===== config.mk =====
export PLATFORM = asap7
export DESIGN_NAME = imem_loader
export DESIGN_NICKNAME = d
export VERILOG_FILES = /design/src/rtl/imem_loader_pkg.sv /design/src/rtl/word_packer.sv /design/src/rtl/imem_loader.sv
export SDC_FILE = /design/constraint.sdc
export NUM_CORES = 1
export LEC_CHECK = 0
export BUFFER_PORTS_ARGS = -buffer_cell BUFx2_ASAP7_75t_R
export CAP_MARGIN = 15
export CORE_MARGIN = 3
export CORE_UTILIZATION = 43
export CORNER = TC
export CTS_BUF_LIST = BUFx8_ASAP7_75t_R
export CTS_CLUSTER_DIAMETER = 30
export CTS_CLUSTER_SIZE = 30
export DETAILED_ROUTE_END_ITERATION = 16
export GPL_ROUTABILITY_DRIVEN = 0
export PLACE_DENSITY = 0.63
export SLEW_MARGIN = 25
export SYNTH_ARGS = -nofsm -noshare
export SYNTH_HDL_FRONTEND = slang
export SYNTH_SLANG_ARGS = --single-unit

===== constraint.sdc =====
# times in ps, capacitances in fF
create_clock -name Clk -period 660 [get_ports Clk]
set_input_delay 99 -clock Clk [delete_from_list [all_inputs] [get_ports Clk]]
set_output_delay 99 -clock Clk [all_outputs]
set_load 2 [all_outputs]

===== src/rtl/imem_loader_pkg.sv =====
`default_nettype none
// ============================================================================
//  Module      : imem_loader_pkg
//  Description : Shared definitions for the instruction-memory loader.
//                It holds the loader FSM state encoding and the number of
//                bytes that make up one instruction word.
//  Revision    : 1.0 - initial release
// ============================================================================
package imem_loader_pkg;

    // Loader FSM states, with fixed 2-bit encodings
    typedef enum logic [1:0] {
        ST_IDLE  = 2'd0,
        ST_LOAD  = 2'd1,
        ST_WRITE = 2'd2,
        ST_DONE  = 2'd3
    } state_t;

    // One instruction word is assembled from this many bytes
    localparam int unsigned c_bytes_per_word = 4;
    localparam int unsigned c_byte_cnt_w     = $clog2(c_bytes_per_word);

endpackage : imem_loader_pkg
`default_nettype wire


===== src/rtl/word_packer.sv =====
`default_nettype none
// ============================================================================
//  Module      : word_packer
//  Description : 8-to-32-bit little-endian shift register. Each pushed byte
//                enters at the top and the word shifts right, so the first
//                byte of a word ends up in [7:0] and the fourth in [31:24].
//  Ports       : clk     - clock
//                rst_n   - asynchronous active-low reset
//                i_clear - drop any partial word (priority over i_push)
//                i_push  - shift in i_byte
//                i_byte  - incoming byte
//                o_word  - assembled word
//                o_count - bytes held in the current word (wraps at 4)
//                o_full  - a complete word is held
//  Revision    : 1.0 - initial release
// ============================================================================
module word_packer
    import imem_loader_pkg::*;
(
    input  logic                    clk,
    input  logic                    rst_n,
    input  logic                    i_clear,
    input  logic                    i_push,
    input  logic [7:0]              i_byte,
    output logic [31:0]             o_word,
    output logic [c_byte_cnt_w-1:0] o_count,
    output logic                    o_full
);

    localparam logic [c_byte_cnt_w-1:0] c_last = c_byte_cnt_w'(c_bytes_per_word - 1);

    logic [31:0]             r_shift;
    logic [c_byte_cnt_w-1:0] r_count;
    logic                    r_full;

    always_ff @(posedge clk or negedge rst_n) begin
        if (!rst_n) begin
            r_shift <= '0;
            r_count <= '0;
            r_full  <= 1'b0;
        end else if (i_clear) begin
            // Stale data bits are left in place; four fresh pushes overwrite them
            r_count <= '0;
            r_full  <= 1'b0;
        end else if (i_push) begin
            r_shift <= {i_byte, r_shift[31:8]};
            r_count <= r_count + 1'b1;
            r_full  <= (r_count == c_last);
        end
    end

    assign o_word  = r_shift;
    assign o_count = r_count;
    assign o_full  = r_full;

endmodule : word_packer
`default_nettype wire


===== src/rtl/imem_loader.sv =====
`default_nettype none
// ============================================================================
//  Module      : imem_loader
//  Description : Loads a program image, received as a byte stream, into
//                instruction memory. Start with a legal Len opens a session;
//                bytes are packed little-endian into 32-bit words, and each
//                word is written at the next word address. The CPU fetch
//                stage is held while a session is active.
//  Ports       : Clk, Reset (async, active-low)
//                Start, Len        - session request and word count
//                Abort             - cancel the active session
//                Byte_Data/Valid/Ready - byte stream handshake
//                Mem_WrEn/Addr/Din - instruction-memory write port
//                Cpu_Hold, Busy    - session in progress
//                Done, Error       - one-cycle completion / illegal-Len pulses
//  Revision    : 1.0 - initial release
// ============================================================================
module imem_loader
    import imem_loader_pkg::*;
#(
    parameter int ADDR_WIDTH = 10
) (
    input  logic                  Clk,
    input  logic                  Reset,
    input  logic                  Start,
    input  logic [ADDR_WIDTH:0]   Len,
    input  logic                  Abort,
    input  logic [7:0]            Byte_Data,
    input  logic                  Byte_Valid,
    output logic                  Byte_Ready,
    output logic                  Mem_WrEn,
    output logic [ADDR_WIDTH-1:0] Mem_Addr,
    output logic [31:0]           Mem_Din,
    output logic                  Cpu_Hold,
    output logic                  Busy,
    output logic                  Done,
    output logic                  Error
);

    localparam logic [ADDR_WIDTH:0]     c_max_len   = {1'b1, {ADDR_WIDTH{1'b0}}};
    localparam logic [ADDR_WIDTH:0]     c_one       = {{ADDR_WIDTH{1'b0}}, 1'b1};
    localparam logic [c_byte_cnt_w-1:0] c_last_byte = c_byte_cnt_w'(c_bytes_per_word - 1);

    state_t                  r_state;
    state_t                  w_next_state;
    logic [ADDR_WIDTH:0]     r_len;
    logic [ADDR_WIDTH-1:0]   r_word_idx;
    logic                    r_error;

    logic                    w_len_ok;
    logic                    w_start_ok;
    logic                    w_accept;
    logic                    w_last_byte;
    logic [ADDR_WIDTH:0]     w_idx_next;
    logic                    w_more_words;
    logic                    w_busy;

    logic                    w_pk_clear;
    logic [31:0]             w_pk_word;
    logic [c_byte_cnt_w-1:0] w_pk_count;
    logic                    w_pk_full;

    assign w_len_ok     = (Len != '0) && (Len <= c_max_len);
    assign w_start_ok   = (r_state == ST_IDLE) && Start && w_len_ok;
    assign w_accept     = Byte_Valid && (r_state == ST_LOAD);
    assign w_last_byte  = w_accept && (w_pk_count == c_last_byte);
    // Index arithmetic is one bit wider so Len = 2^ADDR_WIDTH compares correctly
    assign w_idx_next   = {1'b0, r_word_idx} + c_one;
    assign w_more_words = (w_idx_next < r_len);

    // The packer only holds state while loading; leaving LOAD (to WRITE,
    // on abort, or in idle) drops any partial word.
    assign w_pk_clear = (r_state != ST_LOAD) || Abort;

    word_packer u_word_packer (
        .clk     (Clk),
        .rst_n   (Reset),
        .i_clear (w_pk_clear),
        .i_push  (w_accept),
        .i_byte  (Byte_Data),
        .o_word  (w_pk_word),
        .o_count (w_pk_count),
        .o_full  (w_pk_full)
    );

    always_ff @(posedge Clk or negedge Reset) begin
        if (!Reset) begin
            r_state    <= ST_IDLE;
            r_len      <= '0;
            r_word_idx <= '0;
            r_error    <= 1'b0;
        end else begin
            r_state <= w_next_state;
            r_error <= (r_state == ST_IDLE) && Start && !w_len_ok;
            if (w_start_ok) begin
                r_len      <= Len;
                r_word_idx <= '0;
            end else if ((r_state == ST_WRITE) && !Abort && w_more_words) begin
                // The last index is never incremented, so Mem_Addr cannot wrap
                r_word_idx <= w_idx_next[ADDR_WIDTH-1:0];
            end
        end
    end

    always_comb begin
        w_next_state = r_state;
        Byte_Ready   = 1'b0;
        Mem_WrEn     = 1'b0;
        Done         = 1'b0;
        w_busy       = 1'b1;
        case (r_state)
            ST_IDLE: begin
                w_busy = 1'b0;
                if (w_start_ok)
                    w_next_state = ST_LOAD;
            end
            ST_LOAD: begin
                Byte_Ready = 1'b1;
                // Abort beats a simultaneous fourth-byte accept
                if (Abort)
                    w_next_state = ST_IDLE;
                else if (w_last_byte)
                    w_next_state = ST_WRITE;
            end
            ST_WRITE: begin
                Mem_WrEn = w_pk_full && !Abort;
                if (Abort)
                    w_next_state = ST_IDLE;
                else if (w_more_words)
                    w_next_state = ST_LOAD;
                else
                    w_next_state = ST_DONE;
            end
            ST_DONE: begin
                Done         = 1'b1;
                w_next_state = ST_IDLE;
            end
            default: begin
                w_busy       = 1'b0;
                w_next_state = ST_IDLE;
            end
        endcase
    end

    assign Busy     = w_busy;
    assign Cpu_Hold = w_busy;
    assign Error    = r_error;
    assign Mem_Addr = r_word_idx;
    // Mem_Din is only meaningful while Mem_WrEn is high
    assign Mem_Din  = w_pk_word;

endmodule : imem_loader
`default_nettype wire


Yosys cells after proc, flatten, opt, wreduce, memory -nomap -nowiden
Cells that the tools add are included.
{"block": "totals", "register_bits": 59, "input_bits": 24, "out_inout_bits": 48, "elab_cells": 53}
{"block": "op_classes", "n_addsub": 2, "magnitude_cmp": 2, "eq_ne": 7, "mux": 16, "bitwise_logic": 1, "reduce_logical": 18}
{"op": "10-bit two-way mux", "count": 2}
{"op": "2-bit two-way mux", "count": 7}
{"op": "10-bit by 1-bit adder with 11-bit output (second input constant)", "count": 1}
{"op": "11-bit <= comparator (second input constant)", "count": 1}
{"op": "11-bit < comparator", "count": 1}
{"op": "11-bit nonzero test", "count": 1}
{"op": "1-bit logical AND", "count": 9}
{"op": "2-bit case mux with 4 select lines", "count": 1}
{"op": "2-bit == test (second input constant)", "count": 3}
{"op": "1-bit two-way mux", "count": 6}
{"op": "2-bit AND reduction", "count": 2}
{"op": "2-bit nonzero test", "count": 2}
{"op": "3-bit inequality test (second input constant)", "count": 1}
{"op": "2-bit by 1-bit adder with 2-bit output (second input constant)", "count": 1}
{"op": "2-bit by 1-bit == test with 1-bit output (second input constant)", "count": 1}
{"op": "1-bit logical NOT", "count": 2}
{"op": "2-bit logical NOT", "count": 1}
{"op": "2-bit by 1-bit inequality test with 1-bit output (second input constant)", "count": 1}
{"op": "2-bit inequality test (second input constant)", "count": 1}
{"op": "1-bit logical OR", "count": 1}
{"op": "1-bit inverter", "count": 1}

Logic depth before layout (Yosys ltp)
Gate-level depths: netlist (run 1).
{"block": "logic_depth", "depth_word": 6, "mapped_depth": 11, "mapped_depth_nobuf": 8}

Modules after synthesis
From an unflattened synthesis (run 1), not the netlist that was laid out.
{"block": "unflattened", "hier_cells": 377, "hier_area_um2": 51.774}
{"mod": "imem_loader", "instances": 1, "cells_per_inst": 222, "area_per_inst_um2": 28.650, "seq_area_each_um2": 9.098}
{"mod": "word_packer", "instances": 1, "cells_per_inst": 155, "area_per_inst_um2": 23.124, "seq_area_each_um2": 13.268}

Worst setup path after synthesis (run 1)
No wires, ideal clock.
{"block": "synth_path", "path_kind": "register to register", "start": "register r_word_idx[1] (netlist: Mem_Addr[1])", "end": "register r_word_idx[0] (netlist: Mem_Addr[0])", "setup_ps": 8.5, "t_arrival_ps": 368.3, "required_ps": 651.5, "slack_ps": 283.2, "path_stages_with_launch": 10, "path_buffers": 1, "synth_period_minus_slack_ps": 376.8, "path_cell_list": "DFFASRHQNx1 OR4x1 OR5x1 OA211x2 OA211x2 AOI21x1 AOI21x1 BUFx6f AND2x2 AO21x2"}
{"block": "synth_between", "elab_chain_cells": 4}
{"element": "start, declared", "line": "imem_loader.sv:47", "source": "logic [ADDR_WIDTH-1:0] r_word_idx;"}
{"element": "start signal, assigned", "line": "imem_loader.sv:100", "source": "r_word_idx <= w_idx_next[ADDR_WIDTH-1:0];"}
{"element": "10-bit by 1-bit adder with 11-bit output", "line": "imem_loader.sv:68", "source": "assign w_idx_next = {1'b0, r_word_idx} + c_one;"}
{"element": "11-bit < comparator", "line": "imem_loader.sv:69", "source": "assign w_more_words = (w_idx_next < r_len);"}
{"element": "1-bit logical AND", "line": "imem_loader.sv:98", "source": "end else if ((r_state == ST_WRITE) && !Abort && w_more_words) begin"}
{"element": "2-bit nonzero test (no line)"}
Every way passes these cells.
A chain may end at the register's enable or synchronous reset.

Final worst setup path (run 1)
{"block": "layout_path", "start": "register r_word_idx[1] (netlist: Mem_Addr[1])", "end": "register r_word_idx[6] (netlist: Mem_Addr[6])"}
{"block": "layout_between", "elab_chain_cells": 4, "word_cells_on_any_way": 6, "classes_between": "1 x add/sub; 1 x order compare; 2 x mux; 2 x reduce/logical"}
{"element": "10-bit by 1-bit adder with 11-bit output *", "line": "imem_loader.sv:68"}
{"element": "11-bit < comparator", "line": "imem_loader.sv:69"}
{"element": "1-bit logical AND", "line": "imem_loader.sv:98"}
{"element": "2-bit nonzero test (no line)"}
Mark *: on every way between the ends. The rest lies on a longest branch, timed or not. The select of a mux whose other input is x is not followed.

==> impl_metrics.tcl, run 1 <==
set metrics [dict create \
    drc 0 \
    worstMarginPinSlew_ps 207 \
    wl_per_cell_um 2.00 \
    worstHoldPathType "reg2reg" \
    synthArstFlopShare_pct 100 \
    clk_pin_slew_worst_paths_ps 14 \
    final_cell_mix "BUFx2 (71), INVx1 (60), DFFASRHQNx1 (59), TIEHIx1 (59), AO21x1 (53)" \
    hold_start "r_len[10]" \
    vias 3457 \
    yosys_warnings 1 \
    synth-seq-cells 59 \
    insertion_delay_ps 52 \
    status "complete, no violations" \
    finalClockSkew_ps 2.62 \
    cts_hold_buffers 0 \
    clk_path_buf_depth 2 \
    grt_max_degree 60 \
    r2r_start "Mem_Addr[1]" \
    grt_use_m4_pct 2.58 \
    busiest_layer "M2" \
    die_x_um 16.4 \
    place_hpwl_um 818 \
    seqCellArea_um2 22.4 \
    grt_pass1_vias 3029 \
    synth-main-ff-cell "DFFASRHQNx1" \
    synth.avg_cell_area_um2 0.137 \
    hold_end "r_len[10]" \
    postRouteAntennaNets 0 \
    diodes 0 \
    synthCells 341 \
    num-nets-final 486 \
    hold_depth 1 \
    root_buffer "BUFx8" \
    htreeDepth 3 \
    hold_viol_final 0 \
    rsz0062_at_grt "false" \
    io_pins 72 \
    critPathLaunchType "flip-flop" \
    grt.m3_usage_pct 8.38 \
    portBuffers 71 \
    worst_ir_drop_vdd_mv 3.62 \
    synth.cell_area_um2 46.9 \
    gr-total-overflow 0 \
    m2_usage_pct 10.6 \
    grt_usage_pct 4.79 \
    rows 37 \
    r2r_cells 8 \
    slew_headroom_pct 35.4 \
    required_ps 693 \
    cts_buffers 9 \
    first_pass_iters 4 \
    fin_tns_setup_ps 0 \
    dpl_cell_area_um2 55.0 \
    cpPeakStageDelay_ps 84 \
    cp_slowest_cell "DFFASRHQNx1" \
    p_leak_nw 40.4 \
    cts_setup_buffers 0 \
    period_share_pct 65.5 \
    multi_input_area_um2 20.0 \
    setup_viol 0 \
    vias_per_cell 6.39 \
    final_area_um2 57.6 \
    slew_viol_final 0 \
    grt_first_pass_wirelength_um 1640 \
    power_density_nw_per_um2 8890 \
    crit_family "compound AO/OA/AOI/OAI gates" \
    drt-initial-drc-count 102 \
    ys_seq_area_share_pct 47.7 \
    layout_min_cycle_time_ps 432 \
    drive_above_1_share_pct 34.3 \
    nFillCells 584 \
    cp_max_fo 14 \
    core_um2 104 \
    end_kind "flip-flop" \
    initial_core_util_pct 45.2 \
    worst_ep_arrival_time_ps 465 \
    synthToLayoutAreaGrowth_pct 22.8 \
    cp_num_buf_inv 0 \
    reg2reg_slack_ps 228 \
    yosysUniqueCellTypes 33 \
    die-area_um2 270 \
    drv_cap 0 \
    cp-startpoint "Mem_Addr[1]" \
    clock-sinks 59 \
    cts_resized 0 \
    die_h_um 16.4 \
    whs_ps 60.9 \
    tritoncts "done" \
    cp_cell_sequence "OR4x1 -> OR5x1 -> OA211x2 -> OA211x2 -> AOI21x1 -> AOI21x1 -> NOR2x2 -> AO221x1" \
    layout_commonest_cell "BUFx2" \
    path_class "reg2reg" \
    p_total_w 0.000512 \
    timing.rr.end "Mem_Addr[6]" \
    fmax_mhz 2310 \
    routed_wl_um 1080 \
]
cell type report:
class / count / area share, %
multi-input combinational: 199 / 34.7
sequential: 59 / 38.9
clock buffer: 11 / 3.34
inverter: 59 / 4.48
tap: 74 / 3.75
clock inverter: 5 / 0.583
timing repair buffer: 75 / 9.80
tie: 59 / 4.48
worst max path at each step:
stage	endpoint	slack, ps	cells after the start
2_1_floorplan	Mem_Addr[0]	283	9
3_3_place_gp	Mem_Addr[2]	199	8
3_5_place_dp	Mem_Addr[2]	192	8
4_1_cts	Mem_Addr[6]	227	8
5_1_grt	Mem_Addr[6]	213	8
6_report	Mem_Addr[6]	228	8
power breakdown:
part           total (W)  switching [W]  internal, W
Combinational   0.000228       0.000115     0.000113
Sequential      0.000184      0.0000263     0.000158
Clock          0.0000995      0.0000408    0.0000587
Total           0.000512       0.000182     0.000329
registers in the layout (all words and copies together), names as in the netlist:
| signal | count |
|---|---|
| Error | 1 |
| Mem_Addr | 10 |
| u_word_packer.o_full | 1 |
| u_word_packer.o_word | 32 |
| r_len | 11 |
| u_word_packer.o_count | 2 |
| r_state | 2 |
synth_stat cells (4+ instances only):
library cell / n / area, µm²
AO221x1: 4 / 0.583
NAND2x1: 6 / 0.525
AND3x1: 17 / 1.49
OA211x2: 6 / 0.700
OR3x1: 7 / 0.612
AND2x2: 17 / 1.49
OA21x2: 32 / 3.27
AO21x1: 53 / 4.64
AOI21x1: 4 / 0.467
AO32x1: 4 / 0.467
OR4x1: 6 / 0.612
XNOR2x2: 6 / 0.962
DFFASRHQNx1: 59 / 22.4
INVx1: 59 / 2.58
NOR2x1: 12 / 1.05
BUFx2: 18 / 1.31
cell families (layout without fill, tap and decap cells):
kind of cell,after synthesis,after routing,synth area share [%]
AO/OA/AOI/OAI,117,117,25.6
buffers and inverters,82,150,9.55
other,1,59,0.0933
XOR/XNOR,6,6,2.05
flip-flops,59,59,47.7
AND/OR/NAND/NOR,76,76,14.9
metal layers:
layer / up-vias / part of all wire [%] / routed length [µm]
M1: 1325 / - / -
M6: 0 / 0 / 0
M7: - / 0 / 0
M3: 198 / 44 / 478
M4: 49 / 12 / 134
M5: 0 / 5.7 / 62
M2: 1885 / 38 / 408
through the flow:
stage | setup slack [ps] | util [%] | std cells
finish | 228 | 55.6 | 541
global route | 213 | 55.6 | 541
CTS | 227 | 55.3 | 539
detailed placement | 192 | 53.1 | 523
global placement | 199 | 53.1 | 523
floorplan | 283 | - | 399
(Power assumes the default switching activity.)
==> inputs of run 2 (changes only) <==
Settings changed: PLACE_DENSITY 0.63 to 0.65.
Clock period 660 ps to 391 ps, I/O delays scaled along.
==> impl_metrics.tcl, run 2 (same netlist as run 1, synthesis figures left out) <==
set metrics [dict create \
    root_buffer "BUFx8" \
    die_h_um 16.4 \
    finalClockSkew_ps 2.55 \
    cp_cell_sequence "OR5x2 -> NOR3x1 -> AO32x1 -> OA211x2 -> AOI21x1 -> AOI21x1 -> BUFx3 -> AND3x1 -> AO221x1" \
    die-area_um2 270 \
    worstMarginPinSlew_ps 194 \
    tritoncts "done" \
    power_frac_clock_pct 18.0 \
    p_switching_w 0.000303 \
    drv_cap 0 \
    seqPwrFrac_pct 35.9 \
    slew_headroom_pct 39.2 \
    initial_core_util_pct 45.2 \
    worst_ir_drop_vdd_mv 6.09 \
    drc 0 \
    routed_wl_um 1070 \
    clk_pin_slew_worst_paths_ps 14 \
    grt_usage_pct 4.82 \
    swShare_pct 35.6 \
    fmax_mhz 2650 \
    drt-initial-drc-count 92 \
    worst_ep_arrival_time_ps 410 \
    end_kind "flip-flop" \
    grt_first_pass_wirelength_um 1650 \
    rows 37 \
    insertion_delay_ps 52 \
    power_density_nw_per_um2 14700 \
    fin_tns_setup_ps 0 \
    cpPeakStageDelay_ps 77 \
    drive_above_1_share_pct 35.4 \
    cp_max_fo 13 \
    setup_viol 0 \
    num-nets-final 495 \
    hold_viol_final 0 \
    place_hpwl_um 820 \
    final_cell_mix "BUFx2 (70), INVx1 (60), DFFASRHQNx1 (59), TIEHIx1 (59), AO21x1 (53)" \
    crit_family "simple AND/OR/NAND/NOR gates" \
    die_x_um 16.4 \
    core_um2 104 \
    vias 3488 \
    worstHoldPathType "in2async" \
    first_pass_iters 4 \
    p_leak_nw 41.8 \
    io_pins 72 \
    status "complete, no violations" \
    p_int_w 0.000550 \
    synthToLayoutAreaGrowth_pct 24.0 \
    nFillCells 595 \
    cts_buffers 9 \
    critPathLaunchType "flip-flop" \
    clock-sinks 59 \
    rsz0062_at_grt "false" \
    postRouteAntennaNets 0 \
    largest_register_ffs 32 \
    crit_top_cell "AOI21x1" \
    portBuffers 71 \
    required_ps 424 \
    cts_hold_buffers 0 \
    layout_min_cycle_time_ps 377 \
    diodes 0 \
    clk_path_buf_depth 2 \
    gr-total-overflow 0 \
    htreeDepth 3 \
    period_share_pct 96.4 \
    p_total_w 0.000853 \
    vias_per_cell 6.36 \
    path_class "reg2reg" \
    combPwrFrac_pct 46.2 \
    grt_max_degree 60 \
    layout_commonest_cell "BUFx2" \
    cp_slowest_cell "OR5x2" \
    cp_num_buf_inv 1 \
    grt_pass1_vias 3210 \
    wl_per_cell_um 1.94 \
    cts_resized 0 \
    slew_viol_final 0 \
    cts_setup_buffers 0 \
]
[run 2: cell types whose count changed in the layout (fill, tap and decap cells not counted), sizes merged]
cell	delta
BUF	+8
INV	-1
[run 2: cell type report]
cell class / instances / area (µm²) / share of cell area, %
Clock buffer: 10 / 1.75 / 3.01
Tap cell: 74 / 2.16 / 3.71
Multi-Input combinational cell: 199 / 20.0 / 34.4
Tie cell: 59 / 2.58 / 4.44
Timing Repair Buffer: 84 / 6.44 / 11.1
Clock inverter: 4 / 0.233 / 0.402
Inverter: 59 / 2.58 / 4.44
Sequential cell: 59 / 22.4 / 38.5
[run 2: stage by stage]
stage	util, %	instance area [µm²]	setup slack (ps)	hold slack (ps)	std cells
after floorplan	-	49.4	14.2	37.5	399
after global placement	53.9	55.8	14.8	58.4	532
after detailed placement	53.9	55.8	9.12	61.0	532
after CTS	55.8	57.8	8.85	25.8	546
after global routing	56.1	58.1	2.00	24.8	548
final	56.1	58.1	13.9	26.5	548
[run 2: final timing paths]
path                                  start                        to  slack (ps)  cells after the start
min in group Clk                      Start                     Error          28                      2
worst min-delay path                  Reset  u_word_packer.o_word[15]          26                      1
worst max-delay path            Mem_Addr[4]               Mem_Addr[1]          14                      9
worst max register to register  Mem_Addr[4]               Mem_Addr[1]          14                      9
max in group asynchronous             Reset                r_state[1]         311                      1
worst min register to register    r_len[10]                 r_len[10]          60                      1
[run 2: power by group through the flow]
stage          logic (W)  registers, W  clock network (W)
2_1_floorplan   0.000309      0.000298                  0
3_3_place_gp    0.000395      0.000309                  0
3_5_place_dp    0.000398      0.000310                  0
4_1_cts         0.000399      0.000307           0.000155
5_1_grt         0.000421      0.000311           0.000162
6_report        0.000394      0.000306           0.000153
[run 2: routing by layer]
metal  global-route usage [%]  vias to the layer above  routed length [µm]
M7                          0                        -                   0
M6                          0                        0                   0
M5                       2.40                        0                  79
M4                       3.06                       51                 135
M3                       8.35                      189                 461
M2                       10.1                     1907                 388
M1                          -                     1341                   -
==> inputs of run 3 (changes only) <==
Settings changed: PLACE_DENSITY 0.65 to unset, PLACE_DENSITY_LB_ADDON set to 0.12, SKIP_CTS_REPAIR_TIMING set to 1.
==> impl_metrics.tcl, run 3 (same netlist as run 1, synthesis figures left out) <==
set metrics [dict create \
    place_hpwl_um 825 \
    portBuffers 71 \
    initial_core_util_pct 45.2 \
    diodes 0 \
    multi_input_area_um2 20.0 \
    critPathLaunchType "flip-flop" \
    layout_commonest_cell "BUFx2" \
    rows 37 \
    setup_viol 0 \
    power_frac_clock_pct 18.1 \
    slew_headroom_pct 55.8 \
    seqCellArea_um2 22.4 \
    clock-sinks 59 \
    wl_per_cell_um 1.95 \
    combPwrFrac_pct 46.0 \
    io_pins 72 \
    core_um2 104 \
    tritoncts "done" \
    htreeDepth 3 \
    num-nets-final 498 \
    grt_usage_pct 4.82 \
    vias 3520 \
    routed_wl_um 1080 \
    worstMarginPinSlew_ps 141 \
    synthToLayoutAreaGrowth_pct 24.5 \
    slew_viol_final 0 \
    root_buffer "BUFx8" \
    worstHoldPathType "in2async" \
    vias_per_cell 6.37 \
    first_pass_iters 4 \
    cts_buffers 9 \
    power_density_nw_per_um2 14600 \
    swShare_pct 36.3 \
    drt-initial-drc-count 150 \
    layout_min_cycle_time_ps 383 \
    path_class "reg2reg" \
    die_x_um 16.4 \
    grt_first_pass_wirelength_um 1660 \
    p_int_w 0.000544 \
    hold_viol_final 0 \
    period_share_pct 98.0 \
    worst_ep_arrival_time_ps 429 \
    die-area_um2 270 \
    worst_ir_drop_vdd_mv 6.54 \
    drive_above_1_share_pct 35.7 \
    dpl_cell_area_um2 56.3 \
    postRouteAntennaNets 0 \
    nFillCells 604 \
    p_switching_w 0.000310 \
    required_ps 437 \
    final_area_um2 58.4 \
    drc 0 \
    grt_pass1_vias 3093 \
    seqPwrFrac_pct 35.9 \
    p_leak_nw 42.2 \
    status "complete, no violations" \
    drv_cap 0 \
    grt_max_degree 60 \
    clk_path_buf_depth 2 \
    whs_ps 20.5 \
    final_cell_mix "BUFx2 (71), INVx1 (61), DFFASRHQNx1 (59), TIEHIx1 (59), AO21x1 (53)" \
    finalClockSkew_ps 3.15 \
    cp_max_fo 8 \
    clk_pin_slew_worst_paths_ps 14 \
    die_h_um 16.4 \
    end_kind "flip-flop" \
    fmax_mhz 2610 \
    largest_register_ffs 32 \
    fin_ws_ps 7.95 \
    insertion_delay_ps 52 \
    place_ws_ps 8.14 \
    gr-total-overflow 0 \
]
-- run 3: stage by stage --
step,instances,total power (W),utilization (%),TNS [ps]
floorplan,399,0.000608,-,0
global placement,536,0.000706,54.3,0
CTS,552,0.000863,56.3,0
global route,553,0.000894,56.3,-0.404
detailed placement,536,0.000710,54.3,0
finish,553,0.000854,56.3,0
-- run 3: cell type report --
type,count,area share [%]
clock buffers,9,2.70
inverters,59,4.42
clock inverters,7,0.749
tie cells,59,4.42
repair buffers,87,11.5
multi-input cells,199,34.2
well taps,74,3.70
flip-flops and latches,59,38.3
-- run 3: power groups by stage --
stage          combinational, W  sequential (W)  clock (W)
3_5_place_dp           0.000399        0.000311          0
6_report               0.000393        0.000307   0.000154
3_3_place_gp           0.000397        0.000309          0
5_1_grt                0.000420        0.000311   0.000162
4_1_cts                0.000401        0.000307   0.000156
2_1_floorplan          0.000309        0.000298          0
-- run 3: layer usage --
metal | up-vias | GRT usage [%] | wire (µm)
M1 | 1349 | - | -
M2 | 1930 | 10.5 | 402
M3 | 184 | 7.98 | 459
M4 | 55 | 2.78 | 133
M5 | 2 | 2.65 | 86
M6 | 0 | 0 | 0
M7 | - | 0 | 0
-- run 3: worst paths after layout --
check | start | to | slack [ps] | cells after the start
worst max-delay path | Mem_Addr[1] | Mem_Addr[7] | 8 | 9
worst min-delay path | Reset | u_word_packer.o_word[4] | 20 | 2
worst max register to register | Mem_Addr[1] | Mem_Addr[7] | 8 | 9
worst min register to register | r_len[10] | r_len[10] | 60 | 1
max in group asynchronous | Reset | r_len[8] | 323 | 2
min in group Clk | Start | Error | 27 | 2
-- run 3: worst max-delay path, cell delays in order (launching register included) --
cell	delay [ps]
DFFASRHQNx1	70
OR4x1	54
OR5x1	49
OA211x2	40
OA211x2	38
AOI21x1	17
AOI21x1	28
BUFx6f	31
AND3x1	18
AO221x1	31
